### config.mk
export PLATFORM = ihp-sg13g2
export DESIGN_NAME = zerogame_host_flat
export DESIGN_NICKNAME = d
export VERILOG_FILES = /design/src/rtl/zerogame_pkg.sv /design/src/rtl/zerogame_if.sv /design/src/rtl/zerogame_rise_det.sv /design/src/rtl/zerogame_host.sv /design/src/flat_wrapper.sv
export SDC_FILE = /design/constraint.sdc
export NUM_CORES = 1
export LEC_CHECK = 0
export ABC_AREA = 1
export BUFFER_PORTS_ARGS = -buffer_cell sg13g2_buf_4
export CAP_MARGIN = 20
export CORE_MARGIN = 25
export CORE_UTILIZATION = 51
export CTS_BUF_LIST = sg13g2_buf_4
export CTS_CLUSTER_SIZE = 8
export DETAILED_ROUTE_END_ITERATION = 16
export GPL_TIMING_DRIVEN = 0
export MAX_ROUTING_LAYER = Metal4
export PLACE_DENSITY = 0.79
export SETUP_SLACK_MARGIN = 0.2
export SYNTH_ARGS = -nofsm -noshare
export SYNTH_HDL_FRONTEND = slang
export SYNTH_SLANG_ARGS = --single-unit
export TNS_END_PERCENT = 20
### constraint.sdc
create_clock -name clk -period 0.9 [get_ports clk]
set_input_delay 0.135 -clock clk [delete_from_list [all_inputs] [get_ports clk]]
set_output_delay 0.135 -clock clk [all_outputs]
set_load 0.02 [all_outputs]
### src/rtl/zerogame_pkg.sv
`timescale 1ns/1ps
`default_nettype none
// ============================================================================
// Module      : zerogame_pkg
// Description : Shared types and constants for the zero-game host controller:
//               FSM state encoding, one-hot player codes, parameter defaults.
// Revision    : 1.0 - initial release
// ============================================================================
package zerogame_pkg;

  typedef enum logic [2:0] {
    ST_IDLE   = 3'd0,
    ST_SETTLE = 3'd1,
    ST_JUDGE  = 3'd2,
    ST_SHOW   = 3'd3,
    ST_OVER   = 3'd4
  } state_t;

  localparam logic [2:0] P1 = 3'b001;
  localparam logic [2:0] P2 = 3'b010;
  localparam logic [2:0] P3 = 3'b100;

  localparam int SETTLE_CYC_DEF = 2;
  localparam int HOLD_CYC_DEF   = 4;
  localparam int WIN_HITS_DEF   = 2;

  // Caller rotation P1 -> P2 -> P3 -> P1 on a one-hot code.
  function automatic logic [2:0] next_player(input logic [2:0] cur);
    return {cur[1:0], cur[2]};
  endfunction

endpackage
`default_nettype wire

### src/rtl/zerogame_if.sv
`timescale 1ns/1ps
`default_nettype none
// ============================================================================
// Module      : zerogame_if
// Description : Player-side bus of the zero-game host: button/flag inputs and
//               turn, score and status outputs.
// Revision    : 1.0 - initial release
// ============================================================================
interface zerogame_if;

  logic       go;
  logic       same;
  logic [2:0] turn;
  logic       busy;
  logic       hit;
  logic [1:0] score1;
  logic [1:0] score2;
  logic [1:0] score3;
  logic [3:0] round_cnt;
  logic [2:0] winner;
  logic       game_over;

  // Game datapath / panel side.
  modport master (
    output go, same,
    input  turn, busy, hit, score1, score2, score3, round_cnt, winner, game_over
  );

  // Host controller side.
  modport slave (
    input  go, same,
    output turn, busy, hit, score1, score2, score3, round_cnt, winner, game_over
  );

endinterface
`default_nettype wire

### src/rtl/zerogame_rise_det.sv
`timescale 1ns/1ps
`default_nettype none
// ============================================================================
// Module      : zerogame_rise_det
// Description : Rising-edge detector. History resets to 1 so a level that is
//               already high when reset releases is not seen as an edge.
// Revision    : 1.0 - initial release
// ============================================================================
module zerogame_rise_det (
  input  logic clk,
  input  logic reset,
  input  logic in,
  output logic rise
);

  logic r_in_q;

  // Previous-cycle copy of the input.
  always_ff @(posedge clk) begin
    if (reset) r_in_q <= 1'b1;
    else       r_in_q <= in;
  end

  assign rise = in & ~r_in_q;

endmodule
`default_nettype wire

### src/rtl/zerogame_host.sv
`timescale 1ns/1ps
`default_nettype none
// ============================================================================
// Module      : zerogame_host
// Description : Turn/score controller for a three-player zero game. A go edge
//               starts a round; after settling, `same` is judged once, the
//               caller scores on a correct call, and the turn rotates after
//               the result hold. Reaching WIN_HITS ends the game.
// Revision    : 1.0 - initial release
// ============================================================================
module zerogame_host
  import zerogame_pkg::*;
#(
  parameter int SETTLE_CYC = SETTLE_CYC_DEF,
  parameter int HOLD_CYC   = HOLD_CYC_DEF,
  parameter int WIN_HITS   = WIN_HITS_DEF
) (
  input logic       clk,
  input logic       reset,
  zerogame_if.slave bus
);

  localparam int CNT_MAX = (SETTLE_CYC > HOLD_CYC) ? SETTLE_CYC : HOLD_CYC;
  localparam int CNT_W   = (CNT_MAX > 1) ? $clog2(CNT_MAX) : 1;
  localparam logic [CNT_W-1:0] SETTLE_LAST = CNT_W'(SETTLE_CYC - 1);
  localparam logic [CNT_W-1:0] HOLD_LAST   = CNT_W'(HOLD_CYC - 1);
  localparam logic [1:0]       WIN_LVL     = 2'(WIN_HITS);

  state_t           r_state;
  state_t           w_state_nxt;
  logic [CNT_W-1:0] r_cnt;
  logic [2:0]       r_turn;
  logic [2:0]       r_winner;
  logic [1:0]       r_score [3];
  logic [3:0]       r_round;
  logic             r_hit;

  logic             w_go_rise;
  logic [1:0]       w_cur_score;
  logic [1:0]       w_inc_score;
  logic             w_win;
  logic             w_judge_hit;
  logic             w_advance;
  logic             w_clear;

  zerogame_rise_det u_go_rise (
    .clk   (clk),
    .reset (reset),
    .in    (bus.go),
    .rise  (w_go_rise)
  );

  // Score of the current caller and whether one more hit wins the game.
  always_comb begin
    w_cur_score = r_score[0];
    if (r_turn[1])      w_cur_score = r_score[1];
    else if (r_turn[2]) w_cur_score = r_score[2];
    w_inc_score = w_cur_score + 2'd1;
    w_win       = (w_inc_score == WIN_LVL);
  end

  // FSM state register.
  always_ff @(posedge clk) begin
    if (reset) r_state <= ST_IDLE;
    else       r_state <= w_state_nxt;
  end

  // FSM next state and datapath strobes.
  always_comb begin
    w_state_nxt = r_state;
    w_judge_hit = 1'b0;
    w_advance   = 1'b0;
    w_clear     = 1'b0;
    case (r_state)
      ST_IDLE:   if (w_go_rise) w_state_nxt = ST_SETTLE;
      ST_SETTLE: if (r_cnt == SETTLE_LAST) w_state_nxt = ST_JUDGE;
      ST_JUDGE: begin
        w_judge_hit = bus.same;
        w_state_nxt = (bus.same && w_win) ? ST_OVER : ST_SHOW;
      end
      ST_SHOW: begin
        if (r_cnt == HOLD_LAST) begin
          w_advance   = 1'b1;
          w_state_nxt = ST_IDLE;
        end
      end
      ST_OVER: begin
        if (w_go_rise) begin
          w_clear     = 1'b1;
          w_state_nxt = ST_IDLE;
        end
      end
      default: w_state_nxt = ST_IDLE;
    endcase
  end

  // Dwell counter for SETTLE and SHOW; restarts on every state change.
  always_ff @(posedge clk) begin
    if (reset || (w_state_nxt != r_state))
      r_cnt <= '0;
    else if ((r_state == ST_SETTLE) || (r_state == ST_SHOW))
      r_cnt <= r_cnt + CNT_W'(1);
  end

  // Scores, turn, round count, winner and hit pulse.
  always_ff @(posedge clk) begin
    if (reset) begin
      r_hit    <= 1'b0;
      r_turn   <= P1;
      r_round  <= 4'd0;
      r_winner <= 3'b000;
      for (int i = 0; i < 3; i++) r_score[i] <= 2'd0;
    end else begin
      r_hit <= w_judge_hit;
      if (w_judge_hit) begin
        for (int i = 0; i < 3; i++) begin
          if (r_turn[i]) r_score[i] <= w_inc_score;
        end
        if (w_win) r_winner <= r_turn;
      end
      if (w_advance) begin
        r_turn  <= next_player(r_turn);
        r_round <= r_round + 4'd1;
      end
      if (w_clear) begin
        r_turn   <= P1;
        r_round  <= 4'd0;
        r_winner <= 3'b000;
        for (int i = 0; i < 3; i++) r_score[i] <= 2'd0;
      end
    end
  end

  assign bus.turn      = r_turn;
  assign bus.busy      = (r_state != ST_IDLE);
  assign bus.hit       = r_hit;
  assign bus.score1    = r_score[0];
  assign bus.score2    = r_score[1];
  assign bus.score3    = r_score[2];
  assign bus.round_cnt = r_round;
  assign bus.winner    = r_winner;
  assign bus.game_over = (r_state == ST_OVER);

endmodule
`default_nettype wire

### src/flat_wrapper.sv
// flat-port wrapper written by rule: the top's interface ports become plain ports
module zerogame_host_flat import zerogame_pkg::*;
#(
  parameter int SETTLE_CYC = SETTLE_CYC_DEF,
  parameter int HOLD_CYC   = HOLD_CYC_DEF,
  parameter int WIN_HITS   = WIN_HITS_DEF
)
  (clk, reset, bus_go, bus_same, bus_turn, bus_busy, bus_hit, bus_score1, bus_score2, bus_score3, bus_round_cnt, bus_winner, bus_game_over);
  zerogame_if bus_i ();
  input logic clk;
  input logic reset;
  input wire logic [$bits(bus_i.go)-1:0] bus_go;
  input wire logic [$bits(bus_i.same)-1:0] bus_same;
  output wire logic [$bits(bus_i.turn)-1:0] bus_turn;
  output wire logic [$bits(bus_i.busy)-1:0] bus_busy;
  output wire logic [$bits(bus_i.hit)-1:0] bus_hit;
  output wire logic [$bits(bus_i.score1)-1:0] bus_score1;
  output wire logic [$bits(bus_i.score2)-1:0] bus_score2;
  output wire logic [$bits(bus_i.score3)-1:0] bus_score3;
  output wire logic [$bits(bus_i.round_cnt)-1:0] bus_round_cnt;
  output wire logic [$bits(bus_i.winner)-1:0] bus_winner;
  output wire logic [$bits(bus_i.game_over)-1:0] bus_game_over;
  assign bus_i.go = bus_go;
  assign bus_i.same = bus_same;
  assign bus_turn = bus_i.turn;
  assign bus_busy = bus_i.busy;
  assign bus_hit = bus_i.hit;
  assign bus_score1 = bus_i.score1;
  assign bus_score2 = bus_i.score2;
  assign bus_score3 = bus_i.score3;
  assign bus_round_cnt = bus_i.round_cnt;
  assign bus_winner = bus_i.winner;
  assign bus_game_over = bus_i.game_over;
  zerogame_host #(.SETTLE_CYC(SETTLE_CYC), .HOLD_CYC(HOLD_CYC), .WIN_HITS(WIN_HITS)) u_core (.clk(clk), .reset(reset), .bus(bus_i));
endmodule
# Word-level counts from Yosys, hierarchy flattened
# Memory sizes are Yosys's and may differ from the RTL's.
# Cells that the tools add are included.
[op_classes]
mux = 36
n_shift = 0
add_sub_neg = 3
n_div = 0
n_mul = 0
n_eq_ne = 8
n_bitwise = 8
order_cmp = 0
reduce_logical = 7
[ops]
columns = ["cell", "count"]
rows = [
  ["1-bit 2-to-1 mux", 22],
  ["2-bit 2-to-1 mux", 8],
  ["3-bit 2-to-1 mux", 5],
  ["3-bit case mux with 5 select lines", 1],
  ["3-bit by 2-bit == test with 1-bit output (second input constant)", 2],
  ["1-bit OR", 6],
  ["2-bit by 1-bit adder with 2-bit output (second input constant)", 2],
  ["4-bit by 1-bit adder with 4-bit output (second input constant)", 1],
  ["2-bit == test (second input constant)", 2],
  ["3-bit by 1-bit == test with 1-bit output (second input constant)", 1],
  ["3-bit == test (second input constant)", 1],
  ["3-bit zero test", 1],
  ["3-bit != test", 1],
  ["3-bit nonzero test", 1],
  ["2-bit by 1-bit == test with 1-bit output (second input constant)", 1],
  ["1-bit logical OR", 2],
  ["2-bit AND reduction", 1],
  ["2-bit OR reduction", 1],
  ["1-bit AND", 1],
  ["1-bit logical AND", 1],
  ["1-bit inverter", 1],
]
[totals]
reg_bits = 17
mem_count = 1
input_bits = 4
out_inout_bits = 19
mem_bits_ro = 0
word_cells = 70
ramBits = 6
latchBits = 0
[memory_table]
columns = ["memory", "words", "word_bits", "rd", "rd_ports_with_merged_regs", "wr", "line", "rtl"]
rows = [
  ["u_core.r_score", 3, 2, 3, 0, 3, "zerogame_host.sv:34", "logic [1:0] r_score [3];"],
]

# Longest topological paths before layout
# Gate-level depths: netlist of the first run.
[logic_depth]
depth_word = 9
depth_mapped = 12
ltp_nobuf = 12

# Hierarchy
# From an unflattened synthesis of the first run, not the netlist that was laid out.
[hier_totals]
hier_cells = 136
area_unflattened_um2 = 2119.2
[modules_own_cells]
columns = ["mod", "cells_each", "seq_area_each_um2", "n_inst", "area_per_inst_um2"]
rows = [
  ["zerogame_host", 130, 1077.8, 1, 2023.1],
  ["zerogame_rise_det", 6, 49.0, 1, 96.2],
]

# Least setup slack after synthesis of the first run
# OpenSTA, ideal clock, no wires.
[synth_path]
kind = "register to register"
start = "register u_core.r_turn[2], in the netlist u_core.bus.turn[2]"
end = "register u_core.r_cnt[0]"
period_less_slack_ns = 1.032
required_ns = 0.771
path_stages_with_launch = 9
slack_ns = -0.132
t_arrival_ns = 0.903
n_path_buf = 0
setup_ns = 0.129
path_cell_list = "dfrbpq_1 -> a21oi_1 -> a21oi_1 -> nand3_1 -> nand2_1 -> nand2_1 -> nor2b_1 -> nor2b_1 -> nor3_1"
[synth_via]
elab_chain_cells = 9
[synth_rtl]
columns = ["element", "line", "rtl"]
rows = [
  ["from (decl)", "zerogame_host.sv:32", "logic [2:0] r_turn;"],
  ["from (signal assigned)", "zerogame_host.sv:122", "r_turn <= next_player(r_turn);"],
  ["2-bit 2-to-1 mux", "zerogame_host.sv:57", "else if (r_turn[2]) w_cur_score = r_score[2];"],
  ["2-bit 2-to-1 mux", "zerogame_host.sv:56", "if (r_turn[1]) w_cur_score = r_score[1];"],
  ["2-bit by 1-bit adder with 2-bit output", "zerogame_host.sv:58", "w_inc_score = w_cur_score + 2'd1;"],
  ["2-bit == test", "zerogame_host.sv:59", "w_win = (w_inc_score == WIN_LVL);"],
  ["1-bit logical AND", "zerogame_host.sv:79", "w_state_nxt = (bus.same && w_win) ? ST_OVER : ST_SHOW;"],
  ["3-bit 2-to-1 mux", "zerogame_host.sv:79", ""],
  ["3-bit case mux with 5 select lines", "zerogame_host.sv:74", "case (r_state)"],
  ["3-bit != test", "zerogame_host.sv:99", "if (reset || (w_state_nxt != r_state))"],
  ["1-bit logical OR", "zerogame_host.sv:99", ""],
  ["to (signal assigned)", "zerogame_host.sv:102", "r_cnt <= r_cnt + CNT_W'(1);"],
  ["to (decl)", "zerogame_host.sv:31", "logic [CNT_W-1:0] r_cnt;"],
]
# Every way passes these cells.
# A chain may end at the register's enable or synchronous reset.

# Worst setup path after layout of the first run
[layout_path]
start = "register u_core.r_state[1]"
end = "register u_core.r_cnt[0]"
[layout_via]
elab_chain_cells = 4
elab_cells_between_ends = 13
classes_between = "eq/ne (5); mux (5); reduce/logical (3)"
[layout_rtl]
columns = ["element", "line", "rtl"]
rows = [
  ["from (decl)", "zerogame_host.sv:29", "state_t r_state;"],
  ["from (signal assigned)", "zerogame_host.sv:65", "else r_state <= w_state_nxt;"],
  ["3-bit == test (tied with other cells)", "zerogame_host.sv:74", ""],
  ["3-bit case mux with 5 select lines", "zerogame_host.sv:74", ""],
  ["3-bit != test", "zerogame_host.sv:99", ""],
  ["1-bit logical OR", "zerogame_host.sv:99", ""],
]
# Several ways; a longest one is shown, not always the timed one.

==> results of run 1 <==
cells by family after synthesis:
logic type             Yosys count
AO/OA/AOI/OAI                   31
XOR/XNOR                         1
buffers and inverters           23
flip-flops                      23
other                            1
AND/OR/NAND/NOR                 61
cells in the final DEF (no fill, tap or decap), drive strengths merged:
| master | n |
|---|---|
| nand3 | 5 |
| nand2b | 4 |
| xnor2 | 1 |
| o21ai | 14 |
| dfrbpq | 23 |
| a22oi | 1 |
| nor3 | 8 |
| nand2 | 27 |
| nor2b | 3 |
| nor2 | 11 |
| inv | 23 |
| buf | 69 |
| a21oi | 16 |
| and2 | 3 |
| tiehi | 23 |
repair_timing:
action / 4_1_cts / 5_1_grt
setup buffers: 35 / 2
setup endpoints to repair: 25 / 34
pin swaps: 18 / 11
hold buffers: 0 / 0
gates resized for setup: 26 / 18
layer usage:
layer	vias to the layer above	wire length (um)	track usage
Metal3	48	1880	0.0745
Metal2	539	2630	0.146
Metal1	628	-	-
Metal4	0	278	0.00187
Metal5	-	0	-
power breakdown:
group          switching (mW)  internal (mW)
clock network           0.223          0.215
logic                  0.0704         0.0491
registers             0.00509           1.38
layout make-up:
cell class                 count  area [sq um]
timing repair buffer          61           651
fill                         128           684
inverter                      20           138
clock buffer                   5          72.6
multi-input combinational     93           913
tie                           23           167
clock inverter                 3          16.3
sequential                    23          1150
buffer                         3          41.7
path summary, 6_finish.rpt:
kind,depth (start not counted),end,slack (ns)
worst max-delay path,11,u_core.r_cnt[0],-0.18
worst max register to register,11,u_core.r_cnt[0],-0.18
worst min-delay path,2,u_core.r_state[1],0.09
worst min register to register,2,u_core.bus.winner[0],0.30
stage by stage:
stage,util,power (mW),instances,setup slack [ns],TNS (ns)
after detailed placement,0.683,1.49,186,-0.272,-4.00
after global routing,0.821,2.01,231,-0.245,-3.85
after CTS,0.803,1.94,229,-0.181,-2.00
after global placement,0.679,1.48,184,-0.205,-2.06
final,0.821,1.95,231,-0.185,-2.51
after floorplan,-,1.46,162,-0.113,-0.459
flip-flops by register name (all words and copies together), names as in the netlist:
name,cells
u_core.bus.hit,1
u_core.bus.round_cnt,4
u_core.bus.turn,3
u_core.bus.winner,3
u_core.r_cnt,2
u_core.r_score,6
u_core.r_state,3
u_core.u_go_rise.r_in_q,1
==> impl_results.md, run 1 <==
- Synth cell count leaders: nand2_1, dfrbpq_1, a21oi_1, inv_1, o21ai_1
- Worst-Skew Late Latency: 0.19 ns
- CTS max path bufs: 2
- Failing checks: negative setup slack
- Worst Path Arrival: 1.15 ns
- Post-Synthesis Cells: 140
- Number of synthesized register bits: 23
- Fmax achieved: 922 MHz
- Critical-path cell list: inv_4 > nor3_2 > buf_1 > buf_1 > buf_1 > buf_1 > nand2_2 > buf_1 > nand3_1 > nand2_2 > nor3_2
- Count leader, synth: nand2_1
- Crit path kind: reg2reg
- Unrepaired setup endpoints after global routing: yes
- CP most frequent cell: buf_1
- Hold Crit Class: in2reg
- 1st-pass router iterations: 4
- Mux contribution to synthesized area: 0
- Final instance area: 3150 sq um
- Final ANT Viol Nets: 0
- Crit path largest cell delay: 0.20 ns
- Fin worst setup slack: -0.185 ns
- Core Rows: 16
- Core region area: 3830 sq um
- Final cycle utilization of the critical path: 1.21
- Via density per instance: 5.26
- Setup violators final: 21
- Antenna Cells: 0
- Slew @ Worst Pin: 0.169 ns
- Num tapcells: 0
- Initial Util: 0.549
- Yosys top cell by area: dfrbpq_1
- Chip Height: 114 um
- Area contributors post-synth: dfrbpq_1, nand2_1, a21oi_1
- First-pass GRT wire length: 7340 um
- LEAKAGE: 72.4 nW
- Initial antenna violation count: 0
- Simple-gate area share of the yosys netlist: 0.249
- Share of layout cells above drive strength 1: 0.377
- Req. time, crit path: 0.97 ns
- Status: complete, but fails checks
- I/O pins: 23
- Syn_area_per_cell: 15.0 sq um
- Starting DRT DRC Count: 125
- Largest family of logic cells by synthesized area: simple AND/OR/NAND/NOR gates
- Max FO, Critical Path: 2
- Grt ovf: 0
- CTS sink count: 23
- Reg clk slew, reported paths: 0.04 ns
- Clk_skew: 0.00379 ns
- Synthesized area: 2100 sq um
- Root buffer cell: buf_4
- Area fraction in compound gates after synthesis: 0.135
- Predominant post-synthesis flop cell: dfrbpq_1
- H-Tree Depth: 2
- Max cap viols: 0
- Slew Limit Fails: 0
- Synth unique cells: 21
- Post-Route WL: 4780 um
- Placed instance area: 2620 sq um
- Fin nets: 234
- Total GRT Usage: 0.0740
- Register area share after synthesis: 0.536
- Crit-path slowest cell: dfrbpq_2
- XOR/XNOR Fraction of Synth Area: 0.00690
- # DRC: 0
- Critical Path Sink Type: flop
- Worst hold slack: 0.0945 ns
- Hold path start: reset
- Vias in the first global route: 1148
- DP HPWL: 3280 um
- Min Clock Period, post-route: 1.08 ns
- Wirelength per Cell: 20.7 um
- Total CTS buffers: 5
- Area share of the largest cell type after synthesis: 0.536
- Final hold violation count: 0
- IO Port Bufs: 22
- Slew HR: 0.932
- VDD IR-drop max: 5.23 mV
- Pins over their fanout limit: 0
- Floorplan die width: 114 um
- CP startpoint: u_core.r_state[1]
- CTS tree: built
- Largest net degree at the start of global routing: 9
- Syn. warnings: 1
- Delay-heaviest family, CP: buffers and inverters
- Cell Pwr Density: 619 nW/um^2
- Crit path launch type: flop
- Crit path buffers/inverters: 6
- GP Congestion: 0.621
- Die ar.: 13000 sq um
- Layout Area Growth over Synthesis: 49.7%
- R2R Path Start: u_core.r_state[1]
- Via count: 1215
(Power assumes the default switching activity.)
==> run 2: changes to the inputs <==
- SETUP_SLACK_MARGIN: 0.2 -> 0.02
- SLEW_MARGIN: not set -> 20
==> impl_results.md, run 2 (synthesis results as in run 1) <==
- Status: complete, but fails checks (unchanged)
- Failing checks: negative setup slack (unchanged)
- Max reg flops: 6 (unchanged)
- Req. time, crit path: 0.97 ns (about the same)
- Slew @ Worst Pin: 0.174 ns (was 0.169 ns)
- Starting DRT DRC Count: 138 (was 125)
- Hold Crit Class: in2reg (unchanged)
- GP Congestion: 0.621 (unchanged)
- 1st-pass router iterations: 4 (unchanged)
- Num tapcells: 0 (unchanged)
- Worst Path Arrival: 1.18 ns (was 1.15 ns)
- Fin nets: 232 (was 234)
- Fmax achieved: 903 MHz (was 922 MHz)
- Worst Reg-to-Reg Cells: 9 (was 11)
- Highest metal used: Metal4 (unchanged)
- Vias in the first global route: 1158 (was 1148)
- Unrepaired setup endpoints after global routing: yes (unchanged)
- Reg clk slew, reported paths: 0.04 ns (about the same)
- Chip Height: 114 um (unchanged)
- Root buffer cell: buf_4 (unchanged)
- DRT Metal2 WL: 2750 um (was 2630 um)
- Largest register by flop count: u_core.r_score (unchanged)
- Final cycle utilization of the critical path: 1.23 (was 1.21)
- Max cap viols: 0 (unchanged)
- # DRC: 0 (unchanged)
- Non-Filler Instances: 229 (was 231)
- Final core utilization: 0.814 (was 0.821)
- R2R Path Start: u_core.r_state[1] (unchanged)
- DP HPWL: 3280 um (unchanged)
- Core region area: 3830 sq um (unchanged)
- Grt ovf: 0 (unchanged)
- Largest net degree at the start of global routing: 9 (unchanged)
- IO Port Bufs: 22 (unchanged)
- VDD IR-drop max: 3.43 mV (was 5.23 mV)
- Total GRT Usage: 0.0760 (was 0.0740)
- Cell Pwr Density: 630 nW/um^2 (was 619 nW/um^2)
- CTS tree: built (unchanged)
- CP startpoint: u_core.r_state[1] (unchanged)
- H-Tree Depth: 2 (unchanged)
- Final ANT Viol Nets: 0 (unchanged)
- Slew Limit Fails: 0 (unchanged)
- CTS max path bufs: 2 (unchanged)
- First-pass GRT wire length: 7480 um (was 7340 um)
- Critical Path Sink Type: flop (unchanged)
- Slew HR: 0.931 (was 0.932)
- Floorplan die width: 114 um (unchanged)
- Clk_skew: 0.00460 ns (was 0.00379 ns)
- WL Metal4: 511 um (was 278 um)
- Via count: 1256 (was 1215)
- FF-to-FF End: u_core.r_cnt[0] (unchanged)
- Max FO, Critical Path: 3 (was 2)
- Metal3 WL post-DR: 1960 um (was 1880 um)
- I/O pins: 23 (unchanged)
- Die ar.: 13000 sq um (unchanged)
- Pins over their fanout limit: 0 (unchanged)
- Initial antenna violation count: 0 (unchanged)
- Min Clock Period, post-route: 1.11 ns (was 1.08 ns)
- Crit path kind: reg2reg (unchanged)
- Commonest non-fill, non-tap cell in the layout: buf_1 (unchanged)
- Total CTS buffers: 5 (unchanged)
- Antenna Cells: 0 (unchanged)
- Worst setup endpoint: u_core.r_cnt[0] (unchanged)
- CTS sink count: 23 (unchanged)
- Initial Util: 0.549 (unchanged)
- Wirelength per Cell: 22.8 um (was 20.7 um)
- Via density per instance: 5.48 (was 5.26)
- Share of layout cells above drive strength 1: 0.393 (was 0.377)
- Fin worst setup slack: -0.208 ns (was -0.185 ns)
- DP Cell Count: 186 (unchanged)
- Commonest cells after routing, fill and taps aside: buf_1, buf_4, tiehi, dfrbpq_1, nand2_2 (was buf_1, buf_4, tiehi, nand2_1, o21ai_1)
- Crit path launch type: flop (unchanged)
- Setup violators final: 22 (was 21)
- Layout Area Growth over Synthesis: 48.3% (was 49.7%)
- Worst-Skew Late Latency: 0.19 ns (about the same)
- Post-Route WL: 5220 um (was 4780 um)
- Reg2Reg Setup Slack: -0.21 ns (was -0.18 ns)
- Final hold violation count: 0 (unchanged)
- LEAKAGE: 71.7 nW (was 72.4 nW)
- Core Rows: 16 (unchanged)
-- run 2: cell count changes in the layout (fill, tap and decap cells not counted), moves of 3 or more --
cell	previous run	this run
buf_8	4	1
dfrbpq_2	12	5
buf_1	33	28
nand2_1	15	12
buf_2	6	11
nand2_2	12	15
dfrbpq_1	11	18
-- run 2: worst max-delay path: stages, from the launching register on --
cell and delay (ns):
dfrbpq_2 0.20, buf_1 0.11, buf_2 0.11, nor2_1 0.06, nand2_2 0.05, nand2_1 0.06, a21oi_1 0.10, and2_1 0.12
nand2_2 0.08, nor3_2 0.09
-- run 2: layout make-up --
type	instances	area, sq um
Sequential cell	23	1140
Buffer	2	18.1
Tie cell	23	167
Clock buffer	5	72.6
Inverter	20	143
Fill cell	134	713
Clock inverter	3	16.3
Multi-Input combinational cell	93	938
Timing Repair Buffer	60	628
-- run 2: worst min path at each step --
stage | cells after the start | slack [ns] | from | to
after floorplan | 1 | 0.19 | reset | u_core.r_state[1]
after global placement | 2 | 0.28 | u_core.bus.winner[1] | u_core.bus.winner[1]
after detailed placement | 2 | 0.28 | reset | u_core.r_state[2]
after CTS | 2 | 0.08 | reset | u_core.r_state[1]
after global routing | 2 | 0.08 | reset | u_core.r_state[2]
final | 2 | 0.09 | reset | u_core.r_state[1]
-- run 2: what timing repair did --
item / 4_1_cts / 5_1_grt
pin swaps: 18 / 17
setup endpoints to repair: 21 / 24
setup buffers: 36 / 6
resized for setup: 23 / 26
hold buffers: 0 / 0
hold endpoints to repair: 0 / 0
-- run 2: per-stage QoR --
step	total power [mW]	setup TNS (ns)	area (sq um)	hold slack [ns]	setup WS [ns]
floorplan	1.46	-0.459	2280	0.188	-0.113
global placement	1.48	-2.06	2600	0.278	-0.205
detailed placement	1.49	-4.00	2620	0.283	-0.272
CTS	1.94	-2.01	3060	0.0828	-0.182
global route	2.02	-3.41	3120	0.0824	-0.267
finish	1.97	-2.20	3120	0.0932	-0.208
-- run 2: layer usage --
layer / track usage / vias to the layer above
Metal3: 0.0747 / 79
Metal4: 0.00187 / 0
Metal5: - / -
Metal1: - / 621
Metal2: 0.152 / 556
-- run 2: power breakdown --
part / switching (mW) / internal (mW)
registers: 0.00531 / 1.38
clock network: 0.229 / 0.215
logic: 0.0781 / 0.0548
